--- src/rtl/multicycle_control_param.sv ---
`timescale 1ns/1ps
`default_nettype none
// ============================================================================
// Module   : multicycle_control_param
// Brief    : Multicycle MIPS control FSM with parametrised memory latency.
// Revision : 1.0
// ============================================================================
module multicycle_control_param #(
    parameter int MEM_LAT = 2               // memory latency in cycles, 1..15
) (
    input  logic       clock,
    input  logic       reset,
    input  logic [5:0] opcode,
    input  logic [5:0] funct,
    input  logic       Zero,
    output logic       PCWrite,
    output logic       IorD,
    output logic       MemReadWrite,
    output logic       IRWrite,
    output logic       AluSrcA,
    output logic       RegWrite,
    output logic       RegDst,
    output logic       AWrite,
    output logic       BWrite,
    output logic       AluOutWrite,
    output logic       MDRWrite,
    output logic [1:0] PCSource,
    output logic [1:0] AluSrcB,
    output logic [1:0] MemtoReg,
    output logic [2:0] ALUOp,
    output logic [3:0] State_out,
    output logic       Halted,
    output logic       Illegal
);

    localparam logic [3:0] c_FETCH       = 4'd0;
    localparam logic [3:0] c_DECODE      = 4'd1;
    localparam logic [3:0] c_ARIT_EXEC   = 4'd2;
    localparam logic [3:0] c_ARIT_WB     = 4'd3;
    localparam logic [3:0] c_ADDI_EXEC   = 4'd4;
    localparam logic [3:0] c_ADDI_WB     = 4'd5;
    localparam logic [3:0] c_BRANCH      = 4'd6;
    localparam logic [3:0] c_MEM_ADDR    = 4'd7;
    localparam logic [3:0] c_MEM_READ    = 4'd8;
    localparam logic [3:0] c_MEM_READ_WB = 4'd9;
    localparam logic [3:0] c_MEM_WRITE   = 4'd10;
    localparam logic [3:0] c_LUI         = 4'd11;
    localparam logic [3:0] c_JUMP        = 4'd12;
    localparam logic [3:0] c_BREAK       = 4'd13;
    localparam logic [3:0] c_ILLEGAL     = 4'd14;

    localparam logic [2:0] c_ALU_LOAD = 3'd0;
    localparam logic [2:0] c_ALU_ADD  = 3'd1;
    localparam logic [2:0] c_ALU_SUB  = 3'd2;
    localparam logic [2:0] c_ALU_AND  = 3'd3;
    localparam logic [2:0] c_ALU_XOR  = 3'd6;

    localparam logic [3:0] c_CNT_LOAD = 4'(MEM_LAT - 1);

    logic [3:0] r_state;
    logic [3:0] r_cnt;
    logic [3:0] w_next;
    logic       w_last;
    logic       w_enter_mem;

    assign w_last      = (r_cnt == 4'd0);
    assign w_enter_mem = (w_next != r_state) &&
                         ((w_next == c_FETCH) || (w_next == c_MEM_READ) ||
                          (w_next == c_MEM_WRITE));

    always_ff @(posedge clock) begin
        if (!reset) begin
            r_state <= c_FETCH;
            r_cnt   <= c_CNT_LOAD;
        end else begin
            r_state <= w_next;
            if (w_enter_mem)
                r_cnt <= c_CNT_LOAD;
            else if (!w_last)
                r_cnt <= r_cnt - 4'd1;
        end
    end

    always_comb begin
        w_next = c_FETCH;
        case (r_state)
            c_FETCH:       w_next = w_last ? c_DECODE : c_FETCH;
            c_DECODE: begin
                case (opcode)
                    6'h00: begin
                        case (funct)
                            6'h20, 6'h22, 6'h24, 6'h26: w_next = c_ARIT_EXEC;
                            6'h00:                      w_next = c_FETCH;
                            6'h0D:                      w_next = c_BREAK;
                            default:                    w_next = c_ILLEGAL;
                        endcase
                    end
                    6'h08:        w_next = c_ADDI_EXEC;
                    6'h04, 6'h05: w_next = c_BRANCH;
                    6'h23, 6'h2B: w_next = c_MEM_ADDR;
                    6'h0F:        w_next = c_LUI;
                    6'h02:        w_next = c_JUMP;
                    default:      w_next = c_ILLEGAL;
                endcase
            end
            c_ARIT_EXEC:   w_next = c_ARIT_WB;
            c_ADDI_EXEC:   w_next = c_ADDI_WB;
            c_MEM_ADDR:    w_next = (opcode == 6'h23) ? c_MEM_READ : c_MEM_WRITE;
            c_MEM_READ:    w_next = w_last ? c_MEM_READ_WB : c_MEM_READ;
            c_MEM_WRITE:   w_next = w_last ? c_FETCH : c_MEM_WRITE;
            c_BREAK:       w_next = c_BREAK;
            c_ILLEGAL:     w_next = c_ILLEGAL;
            default:       w_next = c_FETCH;
        endcase
    end

    // Outputs are forced low while reset is held, independent of r_state.
    always_comb begin
        PCWrite      = 1'b0;
        IorD         = 1'b0;
        MemReadWrite = 1'b0;
        IRWrite      = 1'b0;
        AluSrcA      = 1'b0;
        RegWrite     = 1'b0;
        RegDst       = 1'b0;
        AWrite       = 1'b0;
        BWrite       = 1'b0;
        AluOutWrite  = 1'b0;
        MDRWrite     = 1'b0;
        PCSource     = 2'b00;
        AluSrcB      = 2'b00;
        MemtoReg     = 2'b00;
        ALUOp        = c_ALU_LOAD;
        State_out    = 4'd0;
        Halted       = 1'b0;
        Illegal      = 1'b0;
        if (reset) begin
            State_out = r_state;
            case (r_state)
                c_FETCH: begin
                    AluSrcB = 2'b01;
                    ALUOp   = c_ALU_ADD;
                    IRWrite = w_last;
                    PCWrite = w_last;
                end
                c_DECODE: begin
                    AluSrcB     = 2'b11;
                    ALUOp       = c_ALU_ADD;
                    AWrite      = 1'b1;
                    BWrite      = 1'b1;
                    AluOutWrite = 1'b1;
                end
                c_ARIT_EXEC: begin
                    AluSrcA     = 1'b1;
                    AluOutWrite = 1'b1;
                    case (funct)
                        6'h20:   ALUOp = c_ALU_ADD;
                        6'h22:   ALUOp = c_ALU_SUB;
                        6'h24:   ALUOp = c_ALU_AND;
                        6'h26:   ALUOp = c_ALU_XOR;
                        default: ALUOp = c_ALU_LOAD;
                    endcase
                end
                c_ARIT_WB: begin
                    RegDst   = 1'b1;
                    RegWrite = 1'b1;
                end
                c_ADDI_EXEC, c_MEM_ADDR: begin
                    AluSrcA     = 1'b1;
                    AluSrcB     = 2'b10;
                    ALUOp       = c_ALU_ADD;
                    AluOutWrite = 1'b1;
                end
                c_ADDI_WB: RegWrite = 1'b1;
                c_BRANCH: begin
                    AluSrcA  = 1'b1;
                    ALUOp    = c_ALU_SUB;
                    PCSource = 2'b01;
                    PCWrite  = ((opcode == 6'h04) && Zero) ||
                               ((opcode == 6'h05) && !Zero);
                end
                c_MEM_READ: begin
                    IorD     = 1'b1;
                    MDRWrite = w_last;
                end
                c_MEM_READ_WB: begin
                    MemtoReg = 2'b01;
                    RegWrite = 1'b1;
                end
                c_MEM_WRITE: begin
                    IorD         = 1'b1;
                    MemReadWrite = 1'b1;
                end
                c_LUI: begin
                    MemtoReg = 2'b10;
                    RegWrite = 1'b1;
                end
                c_JUMP: begin
                    PCSource = 2'b10;
                    PCWrite  = 1'b1;
                end
                c_BREAK:   Halted  = 1'b1;
                c_ILLEGAL: Illegal = 1'b1;
                default: ;
            endcase
        end
    end

endmodule
`default_nettype wire

--- config.mk ---
export PLATFORM = asap7
export DESIGN_NAME = multicycle_control_param
export DESIGN_NICKNAME = d
export VERILOG_FILES = /design/src/rtl/multicycle_control_param.sv
export SDC_FILE = /design/constraint.sdc
export NUM_CORES = 1
export LEC_CHECK = 0
export BUFFER_PORTS_ARGS = -buffer_cell BUFx3_ASAP7_75t_R
export CORE_ASPECT_RATIO = 1.25
export CORE_MARGIN = 0.5
export CORE_UTILIZATION = 30
export CORNER = TC
export DETAILED_ROUTE_END_ITERATION = 7
export PLACE_DENSITY = 0.54
export RECOVER_POWER = 50
export SLEW_MARGIN = 10
export SYNTH_ARGS = -nofsm -noshare
export SYNTH_HDL_FRONTEND = slang
export SYNTH_SLANG_ARGS = --single-unit
--- constraint.sdc ---
# times in ps, capacitances in fF
create_clock -name clock -period 710 [get_ports clock]
set_clock_uncertainty 20 [all_clocks]
set_input_delay 142 -clock clock [delete_from_list [all_inputs] [get_ports clock]]
set_output_delay 142 -clock clock [all_outputs]
set_load 1 [all_outputs]
* Yosys cells after proc, flatten, opt, wreduce, memory -nomap -nowiden
Index checks and enable logic that the tools add are counted.
** Storage, ports and cells
- Register bits after elaboration :: 8
- ROM bits :: 0
- Logic and storage cells :: 96
- RAM bits :: 0
- Output and inout bits :: 26
- Bits in latches :: 0
- Memories :: 0
** Operators by class
- Mux-type cells :: 41
- Shift-type cells :: 0
- Bitwise gates (word level) :: 1
- Equality and inequality tests :: 29
- Magnitude comparators :: 0
- Div/mod/pow operators :: 0
- $add $sub $neg :: 1
- $mul :: 0
- Reductions and logical operators :: 22
** Operators by type and width (count)
- $eq A4 B4 Y1 const B :: 9
- $eq A6 B6 Y1 const B :: 6
- $pmux W4 S9 :: 1
- $mux W1 :: 25
- $pmux W4 S6 :: 1
- $reduce_or A4 Y1 :: 5
- $eq A6 B4 Y1 const B :: 3
- $eq A4 B3 Y1 const B :: 4
- $eq A6 B3 Y1 const B :: 2
- $logic_not A4 Y1 :: 3
- $logic_not A6 Y1 :: 2
- $pmux W3 S4 :: 1
- $pmux W4 S3 :: 1
- $reduce_or A2 Y1 :: 5
- $pmux W3 S3 :: 1
- $eq A4 B2 Y1 const B :: 2
- $mux W2 :: 4
- $mux W4 :: 2
- $pmux W2 S2 :: 2
- $eq A6 B2 Y1 const B :: 1
- $pmux W2 S3 :: 1
- $eq A4 B1 Y1 const B :: 1
- $ne A4 B4 Y1 :: 1
- $sub A4 B1 Y4 const B :: 1
- 6 further kinds :: 10

* Longest topological paths before layout
Gate-level depths: netlist of run 1.
- Depth after elaboration :: 10
- Depth in mapped cells :: 8

* Worst setup path before layout of run 1
No wires, ideal clock.
- Kind :: input-to-output
- From :: input port reset
- To :: output port MDRWrite
- Arrival time :: 265.7 ps
- Path slack :: 282.3 ps
- Stages :: 4
- Path buffers :: 2
- Cell sequence :: BUFx2 > BUFx2 > AND3x1 > AND4x1
** On the way
- Word-level cells in the longest chain between the ends :: 1
** Ends and longest elaborated chain
- start, declared :: line 12 : input logic reset,
- $mux W1 :: line 137 : if (reset) begin
- end, declared :: line 26 : output logic MDRWrite,
No other way between the ends.

* Worst setup path after layout of run 1
- From :: register r_state[1]
- To :: output port PCWrite
** On the way
- Word-level cells in the longest chain between the ends :: 3
** Ends and longest elaborated chain
- start, declared :: line 60 : logic [3:0] r_state;
- start signal, assigned :: line 73 : r_state <= c_FETCH;
- start signal, assigned :: line 76 : r_state <= w_next;
- $eq A4 B4 Y1 (tied with other cells) :: line 139 : case (r_state)
- $pmux W1 S3 (*) :: line 139
- $mux W1 (*) :: line 137
- end, declared :: line 16 : output logic PCWrite,
Mark *: on every way between the ends. The rest lies on a longest branch, timed or not.

==> results.cfg, run 1 <==
[run_status]
result_of_the_run = finished clean

[logic_synthesis]
post_synth.cell_area_avg_sq_um = 0.111
synth_sequential_area_ratio_pct = 13.5
netlist_top_cells_area = DFFHQNx1_ASAP7_75t_R (14%), AND2x2_ASAP7_75t_R (11%), AND3x1_ASAP7_75t_R (8.1%)
syn-cell-area_sq_um = 17.2
syn-instance-count = 156
synthesis.yosys.warnings = 1
synthFlopType = DFFHQNx1_ASAP7_75t_R
yosys_register_bits = 8
synthDistinctLibCells = 39
async_reset_ff_share_pct = 0
synth.top_cell.area_share_pct = 13.5
synth_nets = 171
synth_top_area_cell = DFFHQNx1_ASAP7_75t_R

[run]
max-cap-violations = 0

[detailed_routing]
drc_violations = 0
drt_pass1_iterations = 2
finalWirelength_um = 387
detailed_route_iter0_violations = 61
via_per_inst = 6.05
wl_per_cell_um = 1.55
ant_nets = 0
via_count = 1513

[die]
design.core.area_sq_um = 56.0
std_cell_rows = 31
ios = 41
die-area_sq_um = 73.7
die_y_um = 9.48
floorplan.initialDensity_pct = 30.8
die_width_um = 7.78

[clock_network]
numCtsBuffers = 3
cts.root.buffer_cell = BUFx2_ASAP7_75t_R
clock_latency_ps = 37
cts.repair.resized = 0
cts.sinks = 8
post-cts-setup-buffers = 0
cts_buffer_depth = 2
tritoncts = done
clk_transition_reported_paths_ps = 16
htreeDepth = 1
cts_hold_buffers = 0

[placement]
hpwlAfterDp_um = 325
place.port_buffers = 40
gp_congestion = 0.525
postPlaceCellArea_sq_um = 21.5

[final_layout]
finish.utilization_pct = 38.4
synthToLayoutAreaGrowth_pct = 24.9
design.final.nets = 205
antenna-diode-count = 0
drive_gt1_share_pct = 50.5
layout.cells.most_common = BUFx3_ASAP7_75t_R
layout.filler_cells = 310
postLayoutCellArea_sq_um = 21.5
layout.cells.most_common_list = BUFx3_ASAP7_75t_R (32), AND2x2_ASAP7_75t_R (21), AND3x1_ASAP7_75t_R (16)

[sta]
grt_setup_unrepaired = false
slew_viol_final = 0
post-route-period-util_pct = 72.6
maxSlewHeadroom_pct = 53.7
hold_violations = 0
worst-slew-pin-transition_ps = 148
setup_violations = 0
fmaxAchievable_ghz = 1.94
finalWorstPathRequiredPeriod_ps = 515
final_setup_tns_ps = 0

[grt]
grt_remaining_overflow = 0
grt_max_degree = 19
first_global_vias = 1532
grt_usage_pct = 6.95
wire_length_of_the_first_global_routing_pass_um = 649

[worst_setup_path]
worstSetupPathType = flop to output port
critical_path_peak_fanout = 15
cp.required_ps = 548
start_kind = flop
worst_ep_arrival_time_ps = 353
end_kind = output port

[min_path]
hold_path_class = flop to flop

[power]
peakVddDrop_mv = 1.19
p_leak_nw = 20.8
power_density_nw_per_um2 = 6780
==> registers in the layout (all words and copies together), names as in the netlist <==
name and flops:
r_cnt 4, r_state 4
==> synthesized netlist by cell type (2+ instances only) <==
library cell          count
OA211x2_ASAP7_75t_R       4
AO21x1_ASAP7_75t_R        8
AOI21x1_ASAP7_75t_R       3
OA31x2_ASAP7_75t_R        2
AND3x1_ASAP7_75t_R       16
AND5x1_ASAP7_75t_R        2
XNOR2x2_ASAP7_75t_R       2
NOR3x1_ASAP7_75t_R        3
OR3x1_ASAP7_75t_R         5
NOR2x1_ASAP7_75t_R        8
OA21x2_ASAP7_75t_R        8
OR2x2_ASAP7_75t_R         4
AND4x1_ASAP7_75t_R        8
BUFx2_ASAP7_75t_R         7
INVx1_ASAP7_75t_R        10
AND3x2_ASAP7_75t_R        2
OAI21x1_ASAP7_75t_R       3
OR4x1_ASAP7_75t_R         6
AND2x2_ASAP7_75t_R       21
DFFHQNx1_ASAP7_75t_R      8
XOR2x2_ASAP7_75t_R        3
AOI211x1_ASAP7_75t_R      2
NAND2x1_ASAP7_75t_R       5
==> area by class of cell <==
class | count | area, sq um | area share (%)
clock buffer | 3 | 0.219 | 1.02
tap | 62 | 1.81 | 8.40
timing repair buffer | 40 | 3.38 | 15.7
multi-input combinational | 125 | 13.3 | 61.6
inverter | 12 | 0.525 | 2.44
sequential | 8 | 2.33 | 10.8
==> kinds of logic (layout without fill, tap and decap cells) <==
logic type | after synthesis | after routing | synth area share, %
DFF | 8 | 8 | 13.5
AOI/OAI and AO/OA | 34 | 34 | 24.3
buffers and inverters | 23 | 55 | 9.38
adders and majority gates | 1 | 1 | 0.761
and+or+nand+nor | 85 | 85 | 47.3
xor gates and xnor gates | 5 | 5 | 4.65
==> worst max-delay path, stage by stage (launching register included) <==
cell and delay (ps):
DFFHQNx1_ASAP7_75t_R 93, INVx1_ASAP7_75t_R 68, AND2x2_ASAP7_75t_R 43, AND4x1_ASAP7_75t_R 38
AND4x1_ASAP7_75t_R 34, OR3x1_ASAP7_75t_R 19, BUFx3_ASAP7_75t_R 17
==> routing by layer <==
| metal | vias to the layer above | wire length [um] | track usage [%] | part of all wire (%) |
|---|---|---|---|---|
| M5 | 0 | 20 | 2.85 | 5.2 |
| M1 | 623 | - | - | - |
| M7 | - | 0 | 0 | 0 |
| M3 | 68 | 217 | 16.0 | 56 |
| M6 | 0 | 0 | 0 | 0 |
| M4 | 30 | 13 | 1.40 | 3.4 |
| M2 | 792 | 136 | 13.0 | 35 |
==> final timing paths <==
check                   startpoint                     to  slack (ps)  cells after the start
max          r_state[1]$_SDFF_PN0_                PCWrite         195                      6
min          r_cnt[3]$_SDFFE_PP0N_  r_cnt[3]$_SDFFE_PP0N_          38                      1
max reg2reg  r_state[0]$_SDFF_PN0_  r_cnt[2]$_SDFFE_PP0N_         301                      7
min reg2reg  r_cnt[3]$_SDFFE_PP0N_  r_cnt[3]$_SDFFE_PP0N_          38                      1
==> through the flow <==
step	hold slack [ps]	total power [mW]	worst slack (ps)	std cells
after global routing	40.1	0.152	181	250
after floorplan	34.7	0.125	282	156
final	37.9	0.146	195	250
after CTS	37.5	0.149	196	250
after global placement	37.1	0.140	251	247
after detailed placement	37.6	0.140	240	247
==> power by group <==
part           switching [mW]  internal, mW
Sequential             0.0135        0.0213
Clock                 0.00452       0.00432
Combinational          0.0467        0.0555
Total                  0.0648        0.0812
Power figures use the tool's default switching activity.
==> run 2: changes to the inputs <==
PLACE_DENSITY = 0.55   (was 0.54)
clock period = 448 ps   (was 710 ps; I/O delays follow)
==> run 2 against run 1 <==
Cell count increased by 1.2%. Clock power increased by 55%. Sequential cell count unchanged. Sequential power increased by 29%. First-iteration DRC count decreased by 13%. Critical endpoint unchanged. Non-clock buffer count increased by 3. Utilization increased by 0.47 points. Global-route usage decreased by 0.19 points. Worst hold slack got worse by 0.50 ps. Combinational power increased by 74%. Sequential share of layout area decreased by 0.13 points.
==> results.cfg, run 2 (same netlist as run 1, synthesis figures left out) <==
[worst_setup_path]
worstSetupPathType = flop to output port
start_kind = flop
cp.required_ps = 338
critical_path_peak_fanout = 17
ff2ff_path_depth = 7
critical-path-slowest-cell = DFFHQNx1_ASAP7_75t_R
end_kind = output port
worst_ep_arrival_time_ps = 299
crit_chain = INVx1, AND2x2, AND4x1, OR3x1, BUFx3
cpPeakStageDelay_ps = 101

[sta]
finalWorstPathRequiredPeriod_ps = 408
setup_violations = 0
final_setup_tns_ps = 0
fmaxAchievable_ghz = 2.45
maxSlewHeadroom_pct = 62.3
grt_setup_unrepaired = false
post-route-period-util_pct = 91.1
worst-slew-pin-transition_ps = 121
hold_violations = 0
slew_viol_final = 0

[placement]
dp.cells = 250
hpwlAfterDp_um = 309
place.port_buffers = 40
gp_congestion = 0.494

[clock_network]
post-cts-setup-buffers = 0
clk_transition_reported_paths_ps = 15
cts_hold_buffers = 0
cts.sinks = 8
tritoncts = done
cts.root.buffer_cell = BUFx2_ASAP7_75t_R
numCtsBuffers = 3
htreeDepth = 1
cts_buffer_depth = 2
clock_latency_ps = 37
cts.repair.resized = 0

[detailed_routing]
ant_nets = 0
detailed_route_iter0_violations = 53
drt_pass1_iterations = 2
finalWirelength_um = 378
drc_violations = 0
via_count = 1501
via_per_inst = 5.93
wl_per_cell_um = 1.49

[die]
die_width_um = 7.78
design.core.area_sq_um = 56.0
ios = 41
std_cell_rows = 31
die_y_um = 9.48
floorplan.initialDensity_pct = 30.8
die-area_sq_um = 73.7

[final_layout]
drive_gt1_share_pct = 51.3
layout.filler_cells = 315
regArea_sq_um = 2.33
top_regs = r_cnt x4, r_state x4
antenna-diode-count = 0
layout.cells.most_common_list = BUFx3_ASAP7_75t_R (35), AND2x2_ASAP7_75t_R (21), AND3x1_ASAP7_75t_R (17)
layout.cells.most_common = BUFx3_ASAP7_75t_R
design.final.nets = 208
multi_input_area_sq_um = 13.3
synthToLayoutAreaGrowth_pct = 26.4
stdcell_count = 253

[run]
max-cap-violations = 0

[power]
p_leak_nw = 21.3
peakVddDrop_mv = 1.65
power_density_nw_per_um2 = 10800

[grt]
grt_max_degree = 18
wire_length_of_the_first_global_routing_pass_um = 638
grt_usage_pct = 6.76
grt_remaining_overflow = 0
first_global_vias = 1520

[min_path]
hold_path_class = flop to flop
timing.hold.worst_path_depth = 1

[run_status]
result_of_the_run = finished clean
run 2: cell types whose count changed in the layout (fill, tap and decap cells not counted), sizes merged:
cell  delta
BUF      +3
run 2: worst paths after layout:
check                     endpoint                   from  slack [ps]
min reg2reg  r_cnt[3]$_SDFFE_PP0N_  r_cnt[3]$_SDFFE_PP0N_          37
min          r_cnt[3]$_SDFFE_PP0N_  r_cnt[3]$_SDFFE_PP0N_          37
max                        PCWrite  r_state[3]$_SDFF_PN0_          40
max reg2reg  r_cnt[1]$_SDFFE_PP0N_  r_state[3]$_SDFF_PN0_          80
run 2: layout make-up:
| type | instances | share of cell area, % |
|---|---|---|
| Multi-Input combinational cell | 125 | 60.9 |
| Timing Repair Buffer | 43 | 16.7 |
| Sequential cell | 8 | 10.7 |
| Inverter | 12 | 2.41 |
| Clock buffer | 3 | 1.00 |
| Tap cell | 62 | 8.29 |
run 2: layer usage:
layer | GRT usage [%] | vias to the layer above | routed length [um]
M1 | - | 629 | -
M2 | 13.2 | 774 | 139
M3 | 15.7 | 64 | 210
M4 | 1.17 | 34 | 9
M5 | 2.20 | 0 | 19
M6 | 0 | 0 | 0
M7 | 0 | - | 0
run 2: report_power, final:
part	switching, mW	internal, mW
combinational	0.0855	0.0910
sequential	0.0111	0.0338
clock	0.00686	0.00683
total	0.104	0.132
run 2: stage by stage:
stage	worst slack, ps	utilization (%)	cell area, sq um	power [mW]	hold WS [ps]
floorplan	105	-	17.2	0.197	34.7
global placement	85.3	38.9	21.8	0.227	36.2
detailed placement	82.8	38.9	21.8	0.227	37.4
CTS	46.9	39.3	22.0	0.240	37.4
global route	26.7	38.9	21.8	0.246	40.3
finish	39.8	38.9	21.8	0.235	37.4
run 2: critical path, delay by kind of cell, from the launching register on:
kind                   cells  cell delay, ps
and+or+nand+nor            3              90
DFF                        1             101
buffers and inverters      2              67
